File: config.mk
export PLATFORM = asap7
export DESIGN_NAME = mem_arbiter
export DESIGN_NICKNAME = d
export VERILOG_FILES = /design/src/rtl/mem_arbiter.sv
export SDC_FILE = /design/constraint.sdc
export NUM_CORES = 1
export LEC_CHECK = 0
export BUFFER_PORTS_ARGS = -buffer_cell BUFx2_ASAP7_75t_R
export CORE_ASPECT_RATIO = 1.4
export CORE_UTILIZATION = 51
export CORNER = BC
export DETAILED_ROUTE_END_ITERATION = 8
export PLACE_DENSITY = 0.82
export SYNTH_ARGS = -nofsm -noshare
export SYNTH_HDL_FRONTEND = slang
export SYNTH_SLANG_ARGS = --single-unit
File: constraint.sdc
# times in ps, capacitances in fF
create_clock -name clk -period 270 [get_ports clk]
set_clock_uncertainty 20 [all_clocks]
set_input_delay 54 -clock clk [delete_from_list [all_inputs] [get_ports clk]]
set_output_delay 54 -clock clk [all_outputs]
set_load 0.5 [all_outputs]
File: src/rtl/mem_arbiter.sv
// Arbiter sharing one single-port memory between instruction fetch and data access.
// Data wins ties unless fetch has been passed over STARVE_MAX times in a row.
`timescale 1ns/1ps
module mem_arbiter #(
   parameter int ADDR_W     = 32,
   parameter int DATA_W     = 32,
   parameter int STARVE_MAX = 4
) (
   input  logic              clk,
   input  logic              reset,
   input  logic              if_req,
   input  logic [ADDR_W-1:0] if_addr,
   output logic [DATA_W-1:0] if_rdata,
   output logic              if_valid,
   output logic              stall_F,
   input  logic              dm_cs,
   input  logic              dm_r,
   input  logic              dm_w,
   input  logic [ADDR_W-1:0] dm_addr,
   input  logic [DATA_W-1:0] dm_wdata,
   output logic [DATA_W-1:0] dm_rdata,
   output logic              dm_valid,
   output logic              stall_M,
   output logic              mem_en,
   output logic              mem_we,
   output logic [ADDR_W-1:0] mem_addr,
   output logic [DATA_W-1:0] mem_wdata,
   input  logic [DATA_W-1:0] mem_rdata,
   input  logic              mem_ready
);

   typedef enum logic [1:0] {IDLE, IF_WAIT, DM_WAIT, RESP} state_t;

   localparam logic [3:0] STARVE_LIM = 4'(STARVE_MAX);

   state_t     state, state_next;
   logic [3:0] starve_cnt;
   logic       dm_req;
   logic       grant_if, grant_dm, done;

   assign dm_req  = dm_cs & (dm_r | dm_w);
   assign stall_F = if_req & ~if_valid;
   assign stall_M = dm_req & ~dm_valid;

   // NOTE: every signal written here gets a default first, so no latch is inferred.
   always_comb begin
      state_next = state;
      grant_if   = 1'b0;
      grant_dm   = 1'b0;
      done       = 1'b0;
      unique case (state)
         IDLE: begin
            if (dm_req && !(if_req && starve_cnt == STARVE_LIM)) begin
               grant_dm   = 1'b1;
               state_next = DM_WAIT;
            end else if (if_req) begin
               grant_if   = 1'b1;
               state_next = IF_WAIT;
            end
         end
         IF_WAIT, DM_WAIT: begin
            if (mem_ready) begin
               done       = 1'b1;
               state_next = RESP;
            end
         end
         // The requester still shows the completed request here, so never grant.
         RESP:    state_next = IDLE;
         default: state_next = IDLE;
      endcase
   end

   // NOTE: state uses non-blocking assignments with an asynchronous active-low clear.
   always_ff @(posedge clk or negedge reset) begin
      if (!reset) state <= IDLE;
      else        state <= state_next;
   end

   always_ff @(posedge clk or negedge reset) begin
      if (!reset) begin
         starve_cnt <= 4'd0;
      end else if (!if_req || grant_if) begin
         starve_cnt <= 4'd0;
      end else if (grant_dm && starve_cnt != STARVE_LIM) begin
         starve_cnt <= starve_cnt + 4'd1;
      end
   end

   always_ff @(posedge clk or negedge reset) begin
      if (!reset) begin
         if_rdata  <= '0;
         if_valid  <= 1'b0;
         dm_rdata  <= '0;
         dm_valid  <= 1'b0;
         mem_en    <= 1'b0;
         mem_we    <= 1'b0;
         mem_addr  <= '0;
         mem_wdata <= '0;
      end else begin
         if_valid <= 1'b0;
         dm_valid <= 1'b0;
         if (grant_if) begin
            mem_en    <= 1'b1;
            mem_we    <= 1'b0;
            mem_addr  <= if_addr;
            mem_wdata <= '0;
         end else if (grant_dm) begin
            mem_en    <= 1'b1;
            mem_we    <= dm_w;
            mem_addr  <= dm_addr;
            mem_wdata <= dm_w ? dm_wdata : '0;
         end else if (done) begin
            mem_en <= 1'b0;
            mem_we <= 1'b0;
            if (state == IF_WAIT) begin
               if_rdata <= mem_rdata;
               if_valid <= 1'b1;
            end else begin
               // A held mem_we marks the finishing data access as a store.
               if (!mem_we) dm_rdata <= mem_rdata;
               dm_valid <= 1'b1;
            end
         end
      end
   end

endmodule

After elaboration in Yosys (flattened, before gate mapping)
Cells that the tools add are included.
- mux-type cells: 31
- bitwise gates (word level): 10
- $add $sub $neg: 1
- equal/unequal tests: 7
- reductions and logical operators: 14
- operators by type and width (operator ; count):
    32-bit two-way mux ; 5
    1-bit two-way mux ; 20
    4-bit two-way mux ; 2
    2-bit two-way mux ; 3
    1-bit inverter ; 6
    2-bit one-hot mux with 3 select lines ; 1
    5-bit AND reduction ; 1
    4-bit by 1-bit adder with 4-bit output (second input constant) ; 1
    2-bit == test (second input constant) ; 2
    4-bit by 3-bit == test with 1-bit output (second input constant) ; 1
    4-bit by 3-bit inequality test with 1-bit output (second input constant) ; 1
    4-bit AND reduction ; 1
    2-bit nonzero test ; 2
    1-bit bitwise AND ; 3
    1-bit logical AND ; 3
    3-bit inequality test (second input constant) ; 1
    3-bit nonzero test ; 1
    2-bit by 1-bit == test with 1-bit output (second input constant) ; 1
    1-bit zero test ; 2
    2-bit zero test ; 1
    2-bit inequality test (second input constant) ; 1
    2-bit AND reduction ; 1
    2-bit OR reduction ; 1
    1-bit logical OR ; 1
    1-bit bitwise OR ; 1
- output and inout port bits: 134
- register bits after elaboration: 138
- input bits: 135

Longest topological paths before layout
Gate-level depths: netlist of run 1.
- depth in word-level cells: 9
- gate-level depth with buffers: 7

Least setup slack after synthesis of run 1
Ideal clock, no wire load.
- kind: input to register
- start: in dm_cs
- end: reg mem_addr[3]
- data arrival time: 178.5 ps
- buffers on the path: 2
- stages: 6
- library setup time: 5.9 ps
- required time: 244.1 ps
- setup slack: 65.6 ps
- cell sequence: OA21x2 NOR2x2 BUFx4f BUFx3 OR4x2 OA211x2
- word-level cells in the longest chain between the ends: 5
- ends and longest elaborated chain (what ; RTL line ; text):
    start: declaration ; 16 ; input logic dm_cs,
    1-bit bitwise AND * ; 41 ; assign dm_req = dm_cs & (dm_r | dm_w);
    1-bit logical AND * ; 53 ; if (dm_req && !(if_req && starve_cnt == STARVE_LIM)) begin
    1-bit two-way mux ; 53 ;
    1-bit two-way mux ; 51 ; unique case (state)
    32-bit two-way mux / 2-bit nonzero test (equally long branches) ; -- ;
    end signal: assignment ; 105 ; mem_addr <= if_addr;
    end signal: assignment ; 110 ; mem_addr <= dm_addr;
    end: declaration ; 26 ; output logic [ADDR_W-1:0] mem_addr,
Every way passes the cells marked *; elsewhere a longest branch is shown, timed or not.
A chain may end at the register's enable or synchronous reset.

Final worst setup path of run 1
- start: reg starve_cnt[0]
- end: reg mem_addr[31]
- word-level cells in the longest chain between the ends: 7
- ends and longest elaborated chain (what ; RTL line ; text):
    start: declaration ; 37 ; logic [3:0] starve_cnt;
    start signal: assignment ; 85 ; starve_cnt <= starve_cnt + 4'd1;
    4-bit by 3-bit == test with 1-bit output * ; 53 ;
    1-bit logical AND * ; 53 ;
    1-bit zero test * ; 53 ;
    1-bit logical AND * ; 53 ;
    1-bit two-way mux ; 53 ;
    1-bit two-way mux ; 51 ;
    32-bit two-way mux / 2-bit nonzero test (equally long branches) ; -- ;
Marked as above.

==> results of run 1 <==
==> kinds of logic after synthesis <==
logic type	Yosys count	synth area share [%]
AOI/OAI and AO/OA	147	16.8
xor gates and xnor gates	1	0.174
other	1	0.0475
DFF	138	56.8
and+or+nand+nor	150	15.5
buffers and inverters	184	10.7
==> worst max-delay path by stage <==
stage                                    from  slack [ps]                   endpoint  cells after the start
global placement                         dm_w          31   mem_addr[31]$_DFFE_PN0P_                      6
CTS                      state[0]$_DFFE_PN0P_          47  starve_cnt[3]$_DFFE_PN0P_                      5
detailed placement                       dm_w          29   mem_addr[31]$_DFFE_PN0P_                      6
floorplan                               dm_cs          66    mem_addr[3]$_DFFE_PN0P_                      6
global route             state[0]$_DFFE_PN0P_          41  starve_cnt[3]$_DFFE_PN0P_                      5
finish              starve_cnt[0]$_DFFE_PN0P_          45   mem_addr[31]$_DFFE_PN0P_                      5
==> Yosys cell counts <==
cell type,number,area share [%]
INVx1,139,6.6
DFFASRHQNx1,138,57
AO21x1,71,6.7
NOR2x1,64,6.1
OR4x1,58,6.4
OA211x2,33,4.2
AO22x1,32,4.6
BUFx2,29,2.3
BUFx3,11,1.0
OA21x2,7,0.78
AND2x2,6,0.57
OR4x2,6,0.76
AND3x1,4,0.38
NAND2x1,4,0.38
BUFx6f,3,0.48
OAI21x1,3,0.38
AND4x1,2,0.22
OR3x1,2,0.19
AND4x2,1,0.13
AOI21x1,1,0.13
BUFx4,1,0.11
BUFx4f,1,0.13
NOR2x2,1,0.16
OR2x2,1,0.095
OR5x1,1,0.13
TIEHIx1,1,0.048
XOR2x2,1,0.17
==> sequential cells by signal, summed over array words and instances (netlist names) <==
| name | count |
|---|---|
| starve_cnt | 4 |
| if_valid | 1 |
| dm_valid | 1 |
| if_rdata | 32 |
| state | 2 |
| mem_we | 1 |
| dm_rdata | 32 |
| mem_wdata | 32 |
| mem_addr | 32 |
| mem_en | 1 |
==> cell type report <==
type | instances | area, um2 | area share, %
tie | 138 | 6.04 | 4.50
clock buffer | 18 | 3.44 | 2.56
timing repair buffer | 425 | 31.7 | 23.6
clock inverter | 13 | 1.34 | 1.00
multi-input combinational | 298 | 29.9 | 22.3
tap | 116 | 3.38 | 2.52
sequential | 138 | 52.3 | 39.0
inverter | 139 | 6.08 | 4.53
==> power by group through the flow <==
stage	Clock [mW]	Combinational (mW)	Sequential, mW
4_1_cts	0.724	1.61	1.50
3_3_place_gp	0	1.55	1.50
5_1_grt	0.745	1.70	1.52
3_5_place_dp	0	1.57	1.51
6_report	0.718	1.62	1.50
2_1_floorplan	0	1.03	1.48
==> per-stage QoR <==
step                std cells  power, mW  util, %  instance area [um2]  setup WS (ps)
finish                   1285       3.84     75.9                  134           44.8
global route             1285       3.96     75.9                  134           41.4
CTS                      1281       3.83     75.7                  134           46.7
detailed placement       1118       3.08     67.6                  119           29.4
global placement         1118       3.06     67.6                  119           31.1
floorplan                 758       2.51        -                 98.1           65.6
==> worst max-delay path, cell delays in order, from the launching register on <==
cell and delay [ps]:
DFFASRHQNx1 53, AND4x2 33, AOI21x1 17, BUFx6f 25, OR4x2 35, OA211x2 26
==> layer usage <==
metal  vias to the layer above  GRT usage, %
M1                        2977             -
M2                        4237          25.2
M3                         650          23.9
M4                         153          3.92
M5                           2          4.36
M6                           2             0
M7                           -             0
==> timing repair <==
action                    in CTS  in global routing
setup buffers                  0                  0
hold endpoints to repair     139                  4
hold buffers                 132                  4
==> out/results.md, run 1 <==
### Status
- run status: finished, final reports clean

### Cells and area
- most frequent standard cell in the layout excluding fill and tap cells: BUFx2
- highest-count cells in the layout ignoring fill and taps: BUFx2 (404), INVx1 (139), DFFASRHQNx1 (138), TIEHIx1 (138), AO21x1 (71)
- area overhead of the layout relative to synthesis: 45.7%
- fill cell count: 797
- fraction of layout cells with a size suffix above 1: 44.0%
- Antenna diodes: 0
- NumNets Final: 1,292

### Route
- final wirelength: 2.34 mm
- Initial DRC Count: 163
- routed len/inst: 1.82 um
- M3 wirelength from detailed routing: 1.17 mm
- count of TritonRoute iterations in the first routing pass: 4
- routed wire length on M4: 279 um
- remaining antenna violation count after routing: 0
- total vias in the final route: 8,021
- DRC viols: 0
- Via-to-Cell Ratio: 6.24
- M2 wire length: 749 um

### Critical path
- launching point of the worst reg2reg path: starve_cnt[0]$_DFFE_PN0P_
- critical path startpoint category: register
- kind of critical path: reg -> reg
- register-to-register setup slack: 45 ps
- cells on worst reg2reg path: 5
- Required @ worst endpoint: 304 ps
- Worst Setup End Kind: register
- Critical R2R Capture: mem_addr[31]$_DFFE_PN0P_
- arrival time reported for the critical path endpoint: 259 ps
- top fanout value on the critical path: 32

### Global route
- largest net degree at the start of global routing: 46
- total overflow reported by the global router: 0
- aggregate global-route resource usage: 11.6%
- via count of the first global-routing pass: 7,529
- global-route wire length before repair: 3.65 mm

### Timing
- slew of the pin with the lowest slew margin: 117 ps
- WHS: 6.44 ps
- Final Setup Violations: 0
- Max Clk Rate: 4.44 GHz
- setup_tns: 0 ps
- shortest period the worst path allows: 225 ps
- hold violation total from the final report: 0
- RSZ-0062 raised after global routing: false
- Relative slew margins: 63.3%
- pins over their slew limit: 0
- period utilization: 83.4%

### Power
- largest voltage drop on the vdd net: 15,200 uV
- sequential fraction of design power: 39.1%
- Internal Dissipation: 2.57 mW
- fraction of power spent switching nets: 33.1%
- cell leakage power: 60.6 nW
- combinational cell fraction of total power: 42.2%
- P per Cell Area: 28,600 nW/um2
- clock power share: 18.7%
- net switching power: 1.27 mW

### CTS
- total number of clock tree sinks: 138
- Clk Tree Root Cell: BUFx4
- Clock Pin Slew Worst Setup and Hold Paths: 14 ps
- number of H-tree branching levels: 4
- number of gates given a new drive strength after cts: 0
- clock tree from TritonCTS: built
- Max Root-Sink Buffers: 2
- worst skew pair latency: 60 ps
- number of buffers created by CTS: 17

### Yosys
- YS warnings: 1
- portion of the post-synthesis area used by sequential elements: 56.8%
- synthesized netlist cell count: 621
- syn_area_per_cell: 0.148 um2
- number of distinct library cells after synthesis: 27
- post-synthesis instance area: 92.1 um2
- number of synthesized register bits: 138

### Placed design
- count of input and output buffers: 268
- detailed-placement wirelength estimate: 1.62 mm
- routability congestion estimate from global placement: 0.559

### Hold path
- worst hold stages: 4
- Hold Path Class: in -> reg
- hold path endpoint: mem_wdata[11]$_DFFE_PN0P_
- Worst Min Path Start: dm_wdata[11]

### Die
- starting density of the core: 52.1%
- io pins: 269
- floorplan die height: 17.9 um
- die area: 239 um2
- width of the die: 13.4 um
- area of the core: 177 um2
- total number of placement rows: 58

### Job
- max-cap violation count: 0

Power figures use the tool's default switching activity.
==> run 2, diff against run 1 <==
==> constraint.sdc (replaced) <==
# times in ps, capacitances in fF
create_clock -name clk -period 230 [get_ports clk]
set_clock_uncertainty 20 [all_clocks]
set_input_delay 46 -clock clk [delete_from_list [all_inputs] [get_ports clk]]
set_output_delay 46 -clock clk [all_outputs]
set_load 0.5 [all_outputs]
==> run 2 against run 1 <==
Compared with the run above: clock power is 24% higher; global-route usage up 1.1 points; final area increased by 4.8%; sequential cell count unchanged; utilization is 3.7 points higher; via count up 4.7%; die area stayed put; critical endpoint is now mem_wdata[14]$_DFFE_PN0P_.
==> out/results.md, run 2 (synthesized netlist as in run 1, its figures left out) <==
### Status
- run status: finished, final reports clean

### Critical path
- cells on worst reg2reg path: 7, +2
- launch point of the critical path: starve_cnt[2]$_DFFE_PN0P_
- Critical R2R Capture: mem_wdata[14]$_DFFE_PN0P_
- top fanout value on the critical path: 33, +3.1%
- Largest delay share family, worst path: buffers and inverters
- cells along the critical path: INVx1 -> AOI21x1 -> BUFx3 -> AND3x1 -> BUFx6f -> AO22x1 -> BUFx2
- launching point of the worst reg2reg path: starve_cnt[2]$_DFFE_PN0P_
- arrival time reported for the critical path endpoint: 255 ps, -5 ps
- Crit path largest cell delay: 48 ps, -5 ps
- Buf+Inv Stages, Crit Path: 4, +3
- register-to-register setup slack: 2 ps, -43 ps
- kind of critical path: reg -> reg
- Required @ worst endpoint: 257 ps, -47 ps
- critical path startpoint category: register
- Worst Setup End Kind: register
- slowest cell on the critical path: DFFASRHQNx1

### Cells and area
- Reg area: 52.3 um2, unchanged
- fill cell count: 760, -4.6%
- Antenna diodes: 0, unchanged
- highest-count cells in the layout ignoring fill and taps: BUFx2 (471), INVx1 (139), DFFASRHQNx1 (138), TIEHIx1 (138), AO21x1 (71)
- non-filler instance count after layout: 1,361, +5.9%
- NumNets Final: 1,367, +5.8%
- final core area utilization: 79.6%, +3.7 points
- most frequent standard cell in the layout excluding fill and tap cells: BUFx2
- area of the multi-input gates: 30.0 um2, +0.19%
- area overhead of the layout relative to synthesis: 52.8%
- fraction of layout cells with a size suffix above 1: 47.5%, +3.5 points

### Route
- DRC viols: 0, unchanged
- M3 wirelength from detailed routing: 1.32 mm, +12%
- final wirelength: 2.57 mm, +10%
- M2 wire length: 775 um, +3.5%
- count of TritonRoute iterations in the first routing pass: 4, unchanged
- routed len/inst: 1.89 um, +3.9%
- Initial DRC Count: 190, +17%
- Via-to-Cell Ratio: 6.17, -1.1%
- routed wire length on M4: 317 um, +14%
- remaining antenna violation count after routing: 0, unchanged
- total vias in the final route: 8,398, +4.7%

### Hold path
- Hold Path Class: in -> reg
- worst hold stages: 3, -1
- Worst Min Path Start: if_addr[11]
- hold path endpoint: mem_addr[11]$_DFFE_PN0P_

### Placed design
- routability congestion estimate from global placement: 0.551, -1.5%
- total instance count after detailed placement: 1,124, +0.54%
- placement-stage worst setup slack: 16.3 ps, -13.0 ps
- count of input and output buffers: 268, unchanged
- detailed-placement wirelength estimate: 1.66 mm, +2.0%

### Timing
- Final Setup Violations: 0, unchanged
- setup_tns: 0 ps, unchanged
- hold violation total from the final report: 0, unchanged
- Relative slew margins: 74.4%, +11 points
- period utilization: 99.0%, +16 points
- RSZ-0062 raised after global routing: false
- shortest period the worst path allows: 228 ps, +2.56 ps
- worst-case setup margin in the final layout: 2.27 ps, -42.6 ps
- slew of the pin with the lowest slew margin: 82.0 ps, -35.5 ps
- Max Clk Rate: 4.39 GHz, -1.1%
- pins over their slew limit: 0, unchanged

### CTS
- total number of clock tree sinks: 138, unchanged
- number of buffers created by CTS: 17, unchanged
- worst skew pair latency: 61 ps, about the same
- Max Root-Sink Buffers: 2, unchanged
- Clk Tree Root Cell: BUFx4
- Clock Pin Slew Worst Setup and Hold Paths: 13 ps, about the same
- clock tree from TritonCTS: built
- number of H-tree branching levels: 4, unchanged

### Die
- area of the core: 177 um2, unchanged
- total number of placement rows: 58, unchanged
- io pins: 269, unchanged
- starting density of the core: 52.1%, unchanged
- floorplan die height: 17.9 um, unchanged
- width of the die: 13.4 um, unchanged
- die area: 239 um2, unchanged

### Power
- PnR Total Power: 4.81 mW, +25%
- cell leakage power: 66.0 nW, +8.9%
- P per Cell Area: 34,200 nW/um2, +19%
- largest voltage drop on the vdd net: 20,400 uV, +34%

### Global route
- global-route wire length before repair: 3.92 mm, +7.4%
- via count of the first global-routing pass: 7,989, +6.1%
- largest net degree at the start of global routing: 47, +2.2%
- aggregate global-route resource usage: 12.7%, +1.1 points
- total overflow reported by the global router: 0, unchanged

### Job
- max-cap violation count: 0, unchanged

[run 2: changes by cell type in the layout (fill, tap and decap cells not counted), sizes merged]
cell,previous run,this run
INV,151,150
BUF,443,520
[run 2: repair_timing]
item / in CTS / in global routing
hold endpoints to repair: 127 / 27
setup endpoints to repair: 0 / 22
hold buffers: 164 / 39
setup buffers: 0 / 2
gates resized for setup: 0 / 1
[run 2: metal layers]
metal | up-vias | track usage [%]
M1 | 3128 | -
M3 | 759 | 26.8
M7 | - | 0
M6 | 2 | 0
M5 | 2 | 5.25
M4 | 175 | 4.84
M2 | 4332 | 25.8
[run 2: per-stage QoR]
| stage | hold slack, ps | area [um2] |
|---|---|---|
| 2_1_floorplan | 9.10 | 98.1 |
| 3_3_place_gp | 25.2 | 120 |
| 3_5_place_dp | 25.4 | 120 |
| 4_1_cts | 0.0241 | 138 |
| 5_1_grt | -0.237 | 141 |
| 6_report | 2.20 | 141 |
[run 2: worst max path at each step]
stage | end | slack [ps] | cells past startpoint
final | mem_wdata[14]$_DFFE_PN0P_ | 2 | 7
after floorplan | mem_addr[25]$_DFFE_PN0P_ | 30 | 5
after global placement | mem_wdata[14]$_DFFE_PN0P_ | 17 | 7
after detailed placement | mem_wdata[22]$_DFFE_PN0P_ | 16 | 7
after CTS | mem_wdata[22]$_DFFE_PN0P_ | 8 | 7
after global routing | mem_wdata[15]$_DFFE_PN0P_ | 0.8 | 7
[run 2: worst min-delay path, cell delays in order]
cell and delay, ps:
BUFx2 10, OR4x1 9, OA211x2 16
[run 2: final cells by class]
| class | instances | share of cell area (%) |
|---|---|---|
| flip-flops and latches | 138 | 37.2 |
| clock inverters | 12 | 0.912 |
| well taps | 116 | 2.41 |
| tie cells | 138 | 4.29 |
| inverters | 139 | 4.32 |
| clock buffers | 20 | 2.74 |
| multi-input cells | 298 | 21.3 |
| repair buffers | 500 | 26.8 |
[run 2: where the power goes]
group	switching, mW	internal [mW]	leakage, nW
logic	0.934	1.22	45.9
clock network	0.396	0.497	4.44
registers	0.244	1.52	15.7
total	1.57	3.23	66.0
